$ cat config.mk
export PLATFORM = ihp-sg13g2
export DESIGN_NAME = cnn_frame_sequencer
export DESIGN_NICKNAME = d
export VERILOG_FILES = /design/src/rtl/cnn_pkg.sv /design/src/rtl/seq_addr_gen.sv /design/src/rtl/cnn_frame_sequencer.sv
export SDC_FILE = /design/constraint.sdc
export NUM_CORES = 1
export LEC_CHECK = 0
export ABC_CLOCK_PERIOD_IN_PS = 3800
export BUFFER_PORTS_ARGS = -buffer_cell sg13g2_buf_2
export CAP_MARGIN = 0
export CORE_ASPECT_RATIO = 0.9
export CORE_MARGIN = 22
export CORE_UTILIZATION = 30
export DETAILED_ROUTE_END_ITERATION = 8
export GPL_ROUTABILITY_DRIVEN = 1
export GPL_TIMING_DRIVEN = 0
export PLACE_DENSITY_LB_ADDON = 0.2
export SLEW_MARGIN = 15
export SYNTH_ARGS = -nofsm -noshare
export SYNTH_HDL_FRONTEND = slang
export SYNTH_SLANG_ARGS = --single-unit
$ cat constraint.sdc
create_clock -name clk -period 3.8 [get_ports clk]
set_input_delay 0.19 -clock clk [delete_from_list [all_inputs] [get_ports clk]]
set_output_delay 0.19 -clock clk [all_outputs]
set_load 0.1 [all_outputs]
$ cat src/rtl/cnn_pkg.sv
// Shared constants and FSM encodings for the MNIST CNN pipeline blocks.
// Pixel and class widths are common to fc_layer, comparator and sequencer.
package cnn_pkg;

  localparam int FRAME_PIXELS = 784;
  localparam int PIX_BIT      = 8;
  localparam int CLASS_BIT    = 4;

  localparam logic [CLASS_BIT-1:0] CLASS_TIMEOUT = 4'hF;

  typedef enum logic [1:0] {
    ST_IDLE,
    ST_FLUSH,
    ST_STREAM,
    ST_WAIT
  } seq_state_e;

endpackage

$ cat src/rtl/seq_addr_gen.sv
// Pixel RAM address generator: per-image base accumulator plus pixel counter.
// The base advances by one frame per image, so no multiplier is needed.
module seq_addr_gen #(
  parameter int FRAME_PIXELS = cnn_pkg::FRAME_PIXELS,
  parameter int ADDR_BIT     = 16
) (
  input  logic                clk,
  input  logic                rst,
  input  logic                clear,
  input  logic                step,
  input  logic                next_img,
  output logic [ADDR_BIT-1:0] mem_addr,
  output logic                last_pix
);

  localparam int PIX_W = $clog2(FRAME_PIXELS + 1);

  localparam logic [ADDR_BIT-1:0] FRAME_STEP =
    ADDR_BIT'(FRAME_PIXELS);
  localparam logic [PIX_W-1:0] PIX_LAST =
    PIX_W'(FRAME_PIXELS - 1);

  logic [ADDR_BIT-1:0] base_q, base_d;
  logic [PIX_W-1:0]    pix_q, pix_d;

  assign last_pix = (pix_q == PIX_LAST);
  assign mem_addr = base_q + ADDR_BIT'(pix_q);

  always_comb begin
    base_d = base_q;
    pix_d  = pix_q;
    if (clear) begin
      base_d = '0;
      pix_d  = '0;
    end else if (next_img) begin
      base_d = base_q + FRAME_STEP;
      pix_d  = '0;
    end else if (step) begin
      pix_d = last_pix ? '0 : pix_q + PIX_W'(1);
    end
  end

  always_ff @(posedge clk) begin
    if (rst) begin
      base_q <= '0;
      pix_q  <= '0;
    end else begin
      base_q <= base_d;
      pix_q  <= pix_d;
    end
  end

endmodule

$ cat src/rtl/cnn_frame_sequencer.sv
// Batch sequencer: flushes, streams and collects one decision per image.
// Define SEQ_TIMEOUT_EN to add the per-image WAIT timeout and timeout_err.
module cnn_frame_sequencer #(
  parameter int FRAME_PIXELS = cnn_pkg::FRAME_PIXELS,
  parameter int PIX_BIT      = cnn_pkg::PIX_BIT,
  parameter int ADDR_BIT     = 16,
  parameter int IMG_BIT      = 8,
  parameter int CLASS_BIT    = cnn_pkg::CLASS_BIT,
  parameter int FLUSH_CYCLES = 2
`ifdef SEQ_TIMEOUT_EN
  , parameter int TIMEOUT_CYCLES = 4096
`endif
) (
  input  logic                 clk,
  input  logic                 rst,
  input  logic                 start,
  input  logic [IMG_BIT-1:0]   num_images,
  output logic                 mem_rd_en,
  output logic [ADDR_BIT-1:0]  mem_addr,
  input  logic [PIX_BIT-1:0]   mem_rd_data,
  output logic [PIX_BIT-1:0]   pix_data,
  output logic                 pix_valid,
  output logic                 pipe_rst,
  input  logic                 dec_valid,
  input  logic [CLASS_BIT-1:0] dec_class,
  output logic                 result_valid,
  output logic [CLASS_BIT-1:0] result_class,
  output logic [IMG_BIT-1:0]   result_index,
  output logic                 busy,
  output logic                 done,
  output logic                 timeout_err
);

  import cnn_pkg::*;

  localparam int FL_W = $clog2(FLUSH_CYCLES + 1);

  localparam logic [FL_W-1:0] FLUSH_LAST =
    FL_W'(FLUSH_CYCLES - 1);

  seq_state_e state_q, state_d;

  logic [IMG_BIT-1:0]   num_q, num_d;
  logic [IMG_BIT-1:0]   img_q, img_d;
  logic [FL_W-1:0]      flush_q, flush_d;
  logic                 pv_q, pv_d;
  logic                 res_v_q, res_v_d;
  logic [CLASS_BIT-1:0] res_cls_q, res_cls_d;
  logic [IMG_BIT-1:0]   res_idx_q, res_idx_d;
  logic                 done_q, done_d;
  logic                 busy_q, busy_d;
  logic                 tmo_err_q, tmo_err_d;

  logic start_ok;
  logic last_img;
  logic flush_end;
  logic last_pix;
  logic tmo_hit;
  logic fire;
  logic step;
  logic clear;
  logic next_img;

  assign start_ok  = (state_q == ST_IDLE) && start;
  assign last_img  = (img_q == num_q - IMG_BIT'(1));
  assign flush_end = (flush_q == FLUSH_LAST);

`ifdef SEQ_TIMEOUT_EN
  localparam int TMO_W = $clog2(TIMEOUT_CYCLES + 1);

  localparam logic [TMO_W-1:0] TMO_LAST =
    TMO_W'(TIMEOUT_CYCLES - 1);

  logic [TMO_W-1:0] timer_q, timer_d;

  assign tmo_hit = (timer_q == TMO_LAST) && !dec_valid;

  always_comb begin
    timer_d = '0;
    if (state_q == ST_WAIT && !fire) begin
      timer_d = timer_q + TMO_W'(1);
    end
  end

  always_ff @(posedge clk) begin
    if (rst) timer_q <= '0;
    else     timer_q <= timer_d;
  end
`else
  assign tmo_hit = 1'b0;
`endif

  assign fire = (state_q == ST_WAIT) && (dec_valid || tmo_hit);

  seq_addr_gen #(
    .FRAME_PIXELS (FRAME_PIXELS),
    .ADDR_BIT     (ADDR_BIT)
  ) u_addr_gen (
    .clk      (clk),
    .rst      (rst),
    .clear    (clear),
    .step     (step),
    .next_img (next_img),
    .mem_addr (mem_addr),
    .last_pix (last_pix)
  );

  always_ff @(posedge clk) begin
    if (rst) state_q <= ST_IDLE;
    else     state_q <= state_d;
  end

  always_comb begin
    state_d = state_q;
    unique case (state_q)
      ST_IDLE: begin
        if (start && num_images != '0) state_d = ST_FLUSH;
      end
      ST_FLUSH: begin
        if (flush_end) state_d = ST_STREAM;
      end
      ST_STREAM: begin
        if (last_pix) state_d = ST_WAIT;
      end
      ST_WAIT: begin
        if (fire) state_d = last_img ? ST_IDLE : ST_FLUSH;
      end
      default: state_d = ST_IDLE;
    endcase
  end

  always_comb begin
    mem_rd_en = (state_q == ST_STREAM);
    pipe_rst  = (state_q == ST_FLUSH);
    step      = (state_q == ST_STREAM);
    clear     = start_ok;
    next_img  = fire && !last_img;
  end

  always_comb begin
    num_d     = num_q;
    img_d     = img_q;
    flush_d   = '0;
    pv_d      = mem_rd_en;
    res_v_d   = fire;
    res_cls_d = res_cls_q;
    res_idx_d = res_idx_q;
    done_d    = 1'b0;
    busy_d    = busy_q;
    tmo_err_d = tmo_err_q;

    if (start_ok) begin
      num_d     = num_images;
      img_d     = '0;
      busy_d    = (num_images != '0);
      done_d    = (num_images == '0);
      tmo_err_d = 1'b0;
    end

    if (state_q == ST_FLUSH && !flush_end) begin
      flush_d = flush_q + FL_W'(1);
    end

    // Decoder wins if it answers on the very cycle the timer expires
    if (fire) begin
      res_cls_d = dec_valid ? dec_class : CLASS_TIMEOUT;
      res_idx_d = img_q;
      if (tmo_hit) tmo_err_d = 1'b1;
      if (last_img) begin
        done_d = 1'b1;
        busy_d = 1'b0;
      end else begin
        img_d = img_q + IMG_BIT'(1);
      end
    end
  end

  always_ff @(posedge clk) begin
    if (rst) begin
      num_q     <= '0;
      img_q     <= '0;
      flush_q   <= '0;
      pv_q      <= 1'b0;
      res_v_q   <= 1'b0;
      res_cls_q <= '0;
      res_idx_q <= '0;
      done_q    <= 1'b0;
      busy_q    <= 1'b0;
      tmo_err_q <= 1'b0;
    end else begin
      num_q     <= num_d;
      img_q     <= img_d;
      flush_q   <= flush_d;
      pv_q      <= pv_d;
      res_v_q   <= res_v_d;
      res_cls_q <= res_cls_d;
      res_idx_q <= res_idx_d;
      done_q    <= done_d;
      busy_q    <= busy_d;
      tmo_err_q <= tmo_err_d;
    end
  end

  assign pix_valid    = pv_q;
  assign pix_data     = pv_q ? mem_rd_data : '0;
  assign result_valid = res_v_q;
  assign result_class = res_cls_q;
  assign result_index = res_idx_q;
  assign busy         = busy_q;
  assign done         = done_q;

`ifdef SEQ_TIMEOUT_EN
  assign timeout_err = tmo_err_q;
`else
  assign timeout_err = 1'b0;
`endif

endmodule

Word level (Yosys, flattened, before mapping)
Cells that the tools add are included.
{ "word_totals": {"regBits": 62, "in_bits": 24, "out_inout_bits": 43, "word_cells": 61} }
{ "op_classes": {"addsub": 6, "n_eq_ne": 10, "mux": 18, "bitwise": 1, "reduce_logical": 14} }
{ "op_table": {"columns": ["cell", "count"], "rows": [
  ["two-way mux 8 bit", 4],
  ["adder 16 x 10 -> 16 bit", 1],
  ["adder 16 x 10 -> 16 bit, second input constant", 1],
  ["adder 10 x 1 -> 10 bit, second input constant", 1],
  ["== test 10 bit, second input constant", 1],
  ["two-way mux 10 bit", 1],
  ["adder 8 x 1 -> 8 bit, second input constant", 1],
  ["== test 8 bit", 1],
  ["zero test 8 bit", 1],
  ["two-way mux 2 bit", 4],
  ["one-hot mux 2 bit (4 select lines)", 1],
  ["nonzero test 8 bit", 1],
  ["subtractor 8 x 1 -> 8 bit, second input constant", 1],
  ["two-way mux 1 bit", 7],
  ["!= test 2 x 1 -> 1 bit, second input constant", 3],
  ["logical AND 1 bit", 5],
  ["== test 2 x 1 -> 1 bit, second input constant", 2],
  ["== test 2 bit, second input constant", 2],
  ["two-way mux 4 bit", 1],
  ["AND reduction 4 bit", 1],
  ["OR reduction 2 bit", 2],
  ["OR reduction 3 bit", 1],
  ["adder 2 x 1 -> 2 bit, second input constant", 1],
  ["zero test 1 bit", 2],
  ["3 further kinds", 3]
]} }

Depth between registers and ports, before layout
Gate-level depths: netlist of the first run.
{ "depth": {"ltp_word": 5, "mapped_depth": 10, "mapped_depth_nobuf": 6} }

Cells and area by module
Synthesis of the first run repeated with hierarchy kept, for this count alone.
{ "hier_totals": {"cells_unflattened": 396, "area_unflattened_um2": 6147.0} }
{ "modules_own_cells": {"columns": ["mod", "n_inst", "cells_per_inst", "area_per_inst_um2", "seq_area_each_um2"], "rows": [
  ["cnn_frame_sequencer", 1, 236, 3626.8, 1763.6],
  ["seq_addr_gen", 1, 160, 2520.2, 1077.8]
]} }

Worst setup path before layout of the first run
No wires, ideal clock.
{ "synth_path": {"kind": "flip-flop to output port", "start": "register u_addr_gen.pix_q[5]", "end": "output port mem_addr[10]", "arrival_time_ns": 1.656, "required_time_ns": 3.610, "slack_ns": 1.954, "stages_incl_launch_ff": 9, "n_path_buf": 2, "path_cell_list": "dfrbpq_1 buf_2 nand3_1 nand4_1 nor3_1 buf_2 a221oi_1 nor3_1 xnor2_1"} }
{ "synth_between": {"elab_chain_len": 1} }
{ "synth_lines": {"columns": ["item", "line_no", "source"], "rows": [
  ["from (decl)", "seq_addr_gen.sv:24", "logic [PIX_W-1:0] pix_q, pix_d;"],
  ["from (signal assigned)", "seq_addr_gen.sv:49", "pix_q <= pix_d;"],
  ["adder 16 x 10 -> 16 bit", "seq_addr_gen.sv:27", "assign mem_addr = base_q + ADDR_BIT'(pix_q);"],
  ["to (decl)", "cnn_frame_sequencer.sv:19", "output logic [ADDR_BIT-1:0] mem_addr,"]
]} }
No other way between the ends.

Worst setup path in the final report of the first run
{ "layout_path": {"start": "register u_addr_gen.base_q[4]", "end": "output port mem_addr[14]"} }
{ "layout_between": {"elab_chain_len": 1} }
{ "layout_lines": {"columns": ["item", "line_no", "source"], "rows": [
  ["from (decl)", "seq_addr_gen.sv:23", "logic [ADDR_BIT-1:0] base_q, base_d;"],
  ["from (signal assigned)", "seq_addr_gen.sv:48", "base_q <= base_d;"],
  ["adder 16 x 10 -> 16 bit", "seq_addr_gen.sv:27", null]
]} }
No other way between the ends.

==> results.ini, run 1 <==
[detailed_routing]
routed_wl_mm=16.1
metal2_length_mm=8.81
metal3_length_mm=7.16
wl_per_cell_um=24.2
wl_metal4_um=147
first_pass_iters=4
remaining_drc_errors=0
drt_iter0_markers=79
drtAntennaViolNets=0
dr_total_vias=3717
viasPerCell=5.57

[sta]
relSlewSlack=0.884
slew_viol_final=0
worst_slack_ns=1.49
worst_pin_slew_ns=0.290
fin_worst_skew_ns=0.00350
finalCriticalPeriod_ns=2.31
finalHoldViolCount=0
finalCritPeriodShare=0.607
drv_fanout=1
fmax_ghz=0.433
setup-violations-final=0
fin_tns_setup_ns=0
rsz0062_at_grt=no

[finish]
regArea_um2=2840
syn_to_final_growth_pct=27.6
nFillCells=1530
finalNetCount=687
drive_above_1_share=0.174
antenna_cells=0
multiInputGateArea_um2=3640

[status]
violations=fanout limit
status=complete, but fails checks

[floorplan]
start_util=0.309
die_w_um=208
core_um2=23500
nWellTaps=0
num_io_pins=67
core.rowCount=38
die-area_um2=39800
dieHeight_um=192

[global_routing]
grt-ovfl-total=0
grt_pass1_wl_mm=25.3
track_usage=0.0565
grt_pass1_vias=3853
grt_max_degree=17
grt_antenna_before_repair=0

[cts]
htreeDepth=4
clkSlewWorstSetupHoldPaths_ns=0.03
cts_buffer_depth=2
cts_made_buffers=17
cts_tree=built
clock-root-buffer=buf_8
post-cts-setup-buffer-count=0
cts_resized=0
clock-sinks=58
ctsHoldBuffers=0
clkLatencyLatePin_ns=0.30

[yosys]
ys_seq_area_frac=0.391
syn_avg_cell_area_um2=14.8
syn_inst=492
ys_types=39
ys_warn_count=1
synth-seq-cells=58
ys.flop_type=dfrbpq_1
synth_area_um2=7260

[worst_setup_path]
critical_path_class=flip-flop to primary output
arrival_ns=2.12
endpoint_kind=primary output
worstPathMaxFanout=8
setup.worst_path.start_class=flip-flop
crit_required_ns=3.61
r2r_cells=12

[power_and_ir_drop]
ir_worst_vdd_v=0.00462
p_leak_nw=936
powerDensity_nw_per_um2=200

[flow_run]
drv_cap=0

[place]
pre_cts_slack_ns=1.68
portBuffers=64
globalplace.congestion=0.505
hpwl_mm=12.7

[min_path]
hold_class=input port to flip-flop
hold_depth=3

==> synthesized netlist by cell type (2+ instances only) <==
cell type | count | area (µm²)
nor3_1 | 30 | 272
a21oi_1 | 38 | 345
buf_1 | 32 | 232
buf_2 | 7 | 63.5
nand3_1 | 32 | 290
nor2b_1 | 6 | 54.4
nor2_1 | 33 | 240
a22oi_1 | 5 | 54.2
a21oi_2 | 5 | 72.6
a221oi_1 | 7 | 102
inv_1 | 15 | 81.6
nand4_1 | 16 | 174
o21ai_1 | 11 | 99.8
dlygate4sd2_1 | 3 | 43.5
xnor2_1 | 20 | 290
or2_1 | 5 | 45.4
a21o_1 | 6 | 76.2
dfrbpq_1 | 58 | 2840
and2_1 | 27 | 245
and3_1 | 3 | 38.1
or4_1 | 5 | 72.6
nor4_2 | 2 | 43.5
nand2b_1 | 6 | 54.4
buf_8 | 9 | 212
xor2_1 | 12 | 174
buf_4 | 6 | 87.1
nand2_1 | 60 | 435
nor4_1 | 7 | 76.2
mux2_1 | 16 | 290
==> worst max-delay path, cell delays in order, from the launching register on <==
cell and delay (ns):
dfrbpq_1 0.17, buf_2 0.08, buf_1 0.14, nand4_1 0.09, nand4_1 0.19, nor3_1 0.24
buf_2 0.14, buf_1 0.17, nor3_1 0.09, nor3_1 0.16, xnor2_1 0.12, buf_2 0.24
==> area by class of cell <==
cell class              count  share of cell area
tie cells                  59              0.0462
flip-flops and latches     58               0.307
inverters                  15             0.00881
repair buffers             95              0.0870
multi-input cells         359               0.393
clock buffers              17              0.0809
clock inverters             6             0.00353
plain buffers              58              0.0738
==> path summary, 6_finish.rpt <==
path / start / endpoint / slack (ns)
max: u_addr_gen.base_q[4] / mem_addr[14] / 1.49
min: dec_class[1] / result_class[1] / 0.06
max reg2reg: num_q[0] / done / 1.68
min reg2reg: flush_q[1] / flush_q[1] / 0.27
==> metal layers <==
metal | GRT usage | vias to the layer above | share of wire
Metal5 | 0 | - | 0.00031
Metal2 | 0.138 | 1670 | 0.55
Metal1 | - | 2003 | -
Metal4 | 0 | 2 | 0.0091
Metal3 | 0.0926 | 42 | 0.44
==> state kept, by name, summed over array words and instances, names as in the netlist <==
| name | count |
|---|---|
| pix_valid | 1 |
| result_class | 4 |
| u_addr_gen.base_q | 12 |
| img_q | 8 |
| num_q | 8 |
| busy | 1 |
| done | 1 |
| result_valid | 1 |
| u_addr_gen.pix_q | 10 |
| flush_q | 2 |
| state_q | 2 |
| result_index | 8 |
==> metrics by stage <==
| step | hold slack (ns) | util | cell area [µm²] | total power, mW | std cells |
|---|---|---|---|---|---|
| after floorplan | 0.255 | - | 7670 | 0.942 | 549 |
| after global placement | 0.267 | 0.351 | 8260 | 0.973 | 613 |
| after detailed placement | 0.266 | 0.361 | 8480 | 0.981 | 644 |
| after CTS | 0.0388 | 0.394 | 9260 | 1.87 | 667 |
| after global routing | 0.0520 | 0.394 | 9260 | 1.91 | 667 |
| final | 0.0634 | 0.394 | 9260 | 1.85 | 667 |
==> kinds of logic after synthesis <==
family | Yosys count | synth area share
simple gates | 239 | 0.294
buf+inv | 73 | 0.105
compound gates | 72 | 0.103
flops | 58 | 0.391
xor+xnor | 32 | 0.0640
mux | 16 | 0.0400
other cells | 2 | 0.00200
==> layout by cell type (no fill, tap or decap), drive strengths merged <==
cell type	n
a21o	6
a21oi	43
a221oi	7
a22oi	5
and2	27
and3	3
and4	1
buf	167
dfrbpq	58
dlygate4sd2	3
inv	21
mux2	16
nand2	60
nand2b	7
nand3	32
nand4	16
nor2	34
nor2b	6
nor3	31
nor4	9
o21ai	11
or2	6
or3	2
or4	5
tiehi	58
tielo	1
xnor2	20
xor2	12
==> where the power goes <==
group	switching, mW	internal, mW
combinational	0.0827	0.0501
clock	0.243	0.634
sequential	0.00336	0.838
total	0.329	1.52
Note: power is estimated with default switching activity, not from simulation.
==> run 2: changes to the inputs <==
ABC_AREA = 1   (was default)
ABC_CLOCK_PERIOD_IN_PS = 1900   (was 3800)
clock period = 1.9 ns   (was 3.8 ns; I/O delays follow)
==> run 2 against run 1 <==
  * The flow still finishes with violations (fanout limit)
  * Synthesized cell count decreased by 12%
  * Die area fell by 13%
  * Via count down 20%
  * Final cell count is 11% lower
  * Non-clock buffer count is 59 lower
  * Area after synthesis fell by 17%
  * Combinational power grew to 5.3 times the previous value
  * First-iteration DRC count is 24% higher
  * Total power is 130% higher
  * Clock skew rose by 0.0063 ns
  * Critical endpoint is now mem_addr[13]
  * Highest routed layer is now Metal4
==> results.ini, run 2 <==
[yosys]
ys_warn_count=1  ; unchanged
netlist.area_leader.share=0.472  ; +0.0809
ys_types=26  ; -33%
synth_mux_area_frac=0  ; -0.0400
synth_largest_area_cell=dfrbpq_1
yosys-top-cells-area=dfrbpq_1 47%, nand2_1 12%, xnor2_1 6.5%, inv_1 5.5%, a21oi_1 5.3%
yosysMostFrequentCell=nand2_1
syn_avg_cell_area_um2=13.9  ; -6.1%
ys_seq_area_frac=0.472  ; +0.0809
syn_inst=434  ; -12%
synth_compound_area_frac=0.108  ; +0.00478
synth-seq-cells=58  ; unchanged
synth_xor_area_frac=0.0748  ; +0.0108
synth_comb_area_leader=simple AND/OR/NAND/NOR gates
synth_simple_gate_area_share=0.272  ; -0.0218
synthTopCellsByCount=99 x nand2_1, 61 x inv_1, 58 x dfrbpq_1
synth_area_um2=6020  ; -17%
ys.flop_type=dfrbpq_1

[min_path]
hold_class=input port to flip-flop

[sta]
setup-violations-final=0  ; unchanged
relSlewSlack=0.904  ; +0.0201
slew_viol_final=0  ; unchanged
worst_pin_slew_ns=0.240  ; -0.0504 ns
fin_tns_setup_ns=0  ; unchanged
worst_slack_ns=0.160  ; -1.33 ns
finalCritPeriodShare=0.916
worst_hold_slack_ns=0.0229  ; -0.0405 ns
drv_fanout=1  ; unchanged
rsz0062_at_grt=no
fin_worst_skew_ns=0.00976  ; +0.00626 ns
finalCriticalPeriod_ns=1.74
fmax_ghz=0.575
finalHoldViolCount=0  ; unchanged

[finish]
finalNetCount=616  ; -10%
final_area_um2=8010  ; -14%
drive_above_1_share=0.174  ; +0.000584
syn_to_final_growth_pct=33.1
largest_register=u_addr_gen.base_q
top_regs=u_addr_gen.base_q: 12 flops, u_addr_gen.pix_q: 10 flops
antenna_cells=0  ; unchanged
final_common_cell=nand2_1
final_cell_mix=99 x nand2_1, 67 x inv_1, 67 x buf_2
largest_reg_flops=12  ; unchanged

[worst_setup_path]
r2r_slack_ns=0.18  ; -1.50 ns
setup.worst_path.start_class=flip-flop
critical_path_class=flip-flop to primary output
endpoint_kind=primary output
crit_required_ns=1.80  ; -1.81 ns
worstPathMaxFanout=5  ; -3
arrival_ns=1.65  ; -0.47 ns

[floorplan]
die_w_um=193  ; -7.1%
start_util=0.306  ; -0.00322
num_io_pins=67  ; unchanged
core.rowCount=35  ; -7.9%
die-area_um2=34500  ; -13%
core_um2=19700  ; -16%
dieHeight_um=178  ; -6.9%
nWellTaps=0  ; unchanged

[detailed_routing]
drt_iter0_markers=98  ; +24%
routed_wl_mm=12.4  ; -23%
first_pass_iters=4  ; unchanged
metal2_length_mm=7.02  ; -20%
wl_metal4_um=83  ; -44%
remaining_drc_errors=0  ; unchanged
wl_per_cell_um=20.8  ; -14%
dr_total_vias=2973  ; -20%
drtAntennaViolNets=0  ; unchanged
viasPerCell=4.99  ; -10%
metal3_length_mm=5.27  ; -26%

[place]
hpwl_mm=9.92  ; -22%
place_area_um2=7110  ; -16%
pre_cts_slack_ns=0.000109  ; -1.68 ns
globalplace.congestion=0.499  ; -1.1%
portBuffers=65  ; +1.6%

[status]
status=complete, but fails checks
violations=fanout limit

[power_and_ir_drop]
ir_worst_vdd_v=0.0463  ; +900%
p_leak_nw=768  ; -18%
powerDensity_nw_per_um2=533  ; +170%

[global_routing]
grt_pass1_wl_mm=19.6  ; -22%
grt_antenna_before_repair=0  ; unchanged
grt_pass1_vias=3140  ; -19%
grt_max_degree=17  ; unchanged
track_usage=0.0509  ; -0.00566
grt-ovfl-total=0  ; unchanged

[cts]
clkSlewWorstSetupHoldPaths_ns=0.03  ; about the same
clkLatencyLatePin_ns=0.29  ; about the same
htreeDepth=4  ; unchanged
clock-root-buffer=buf_8
cts_tree=built
cts_buffer_depth=2  ; unchanged
clock-sinks=58  ; unchanged
cts_made_buffers=17  ; unchanged

[flow_run]
drv_cap=0  ; unchanged

==> run 2: cell count changes in the layout (fill, tap and decap cells not counted), moves of 8 or more <==
cell,change
inv_1,+46
nand3_1,-20
buf_1,-44
nor3_1,-25
mux2_1,-16
and2_1,-22
nand4_1,-10
xor2_1,-8
o21ai_1,+20
buf_8,-8
nand2_1,+39
==> run 2: worst max-delay path: stages, from the launching register on <==
cell and delay (ns):
dfrbpq_1 0.23, xor2_1 0.16, nand2b_1 0.08, o21ai_1 0.08, nand2_1 0.08, nand2b_1 0.06
nand3_1 0.08, nand2b_1 0.11, nand4_1 0.15, xnor2_1 0.10, buf_2 0.24
==> run 2: repair_timing <==
action	4_1_cts	5_1_grt
endpoints found under the setup margin	2	23
hold buffers	4	0
gates resized for setup	1	8
pin swaps	0	1
setup buffers	0	1
hold endpoints to repair	4	0
==> run 2: kinds of logic (layout without fill, tap and decap cells) <==
kind of cell / count (synthesis) / after routing
other: 2 / 59
XOR/XNOR: 31 / 31
buffers and inverters: 73 / 178
flip-flops: 58 / 58
AO/OA/AOI/OAI: 70 / 70
AND/OR/NAND/NOR: 200 / 200
==> run 2: power breakdown <==
group	internal, mW	total, mW	switching (mW)
clock network	1.27	1.74	0.477
logic	0.200	0.703	0.503
registers	1.78	1.82	0.0412
total	3.24	4.26	1.02
==> run 2: layout make-up <==
type,count,area (µm²)
fillers,1257,11700
tie cells,59,428
plain buffers,12,90.7
clock buffers,17,749
flip-flops and latches,58,2840
multi-input cells,301,2740
clock inverters,6,32.7
repair buffers,82,787
inverters,61,332
==> run 2: path summary, 6_finish.rpt <==
check                       from            to  cells past startpoint
max          u_addr_gen.pix_q[5]  mem_addr[13]                     10
min                num_images[6]      num_q[6]                      3
max reg2reg             num_q[1]      img_q[4]                     14
min reg2reg           flush_q[0]    flush_q[0]                      1
==> run 2: metal layers <==
metal | track usage | vias to the layer above | part of all wire
Metal1 | - | 1681 | -
Metal2 | 0.129 | 1266 | 0.57
Metal3 | 0.0804 | 26 | 0.43
Metal4 | 0 | 0 | 0.0067
Metal5 | 0 | - | 0
==> run 2: metrics by stage <==
stage | power (mW) | utilization | cells
after floorplan | 2.34 | - | 491
after CTS | 4.29 | 0.404 | 595
after detailed placement | 2.52 | 0.361 | 568
final | 4.26 | 0.407 | 596
after global routing | 4.44 | 0.407 | 596
after global placement | 2.49 | 0.357 | 556
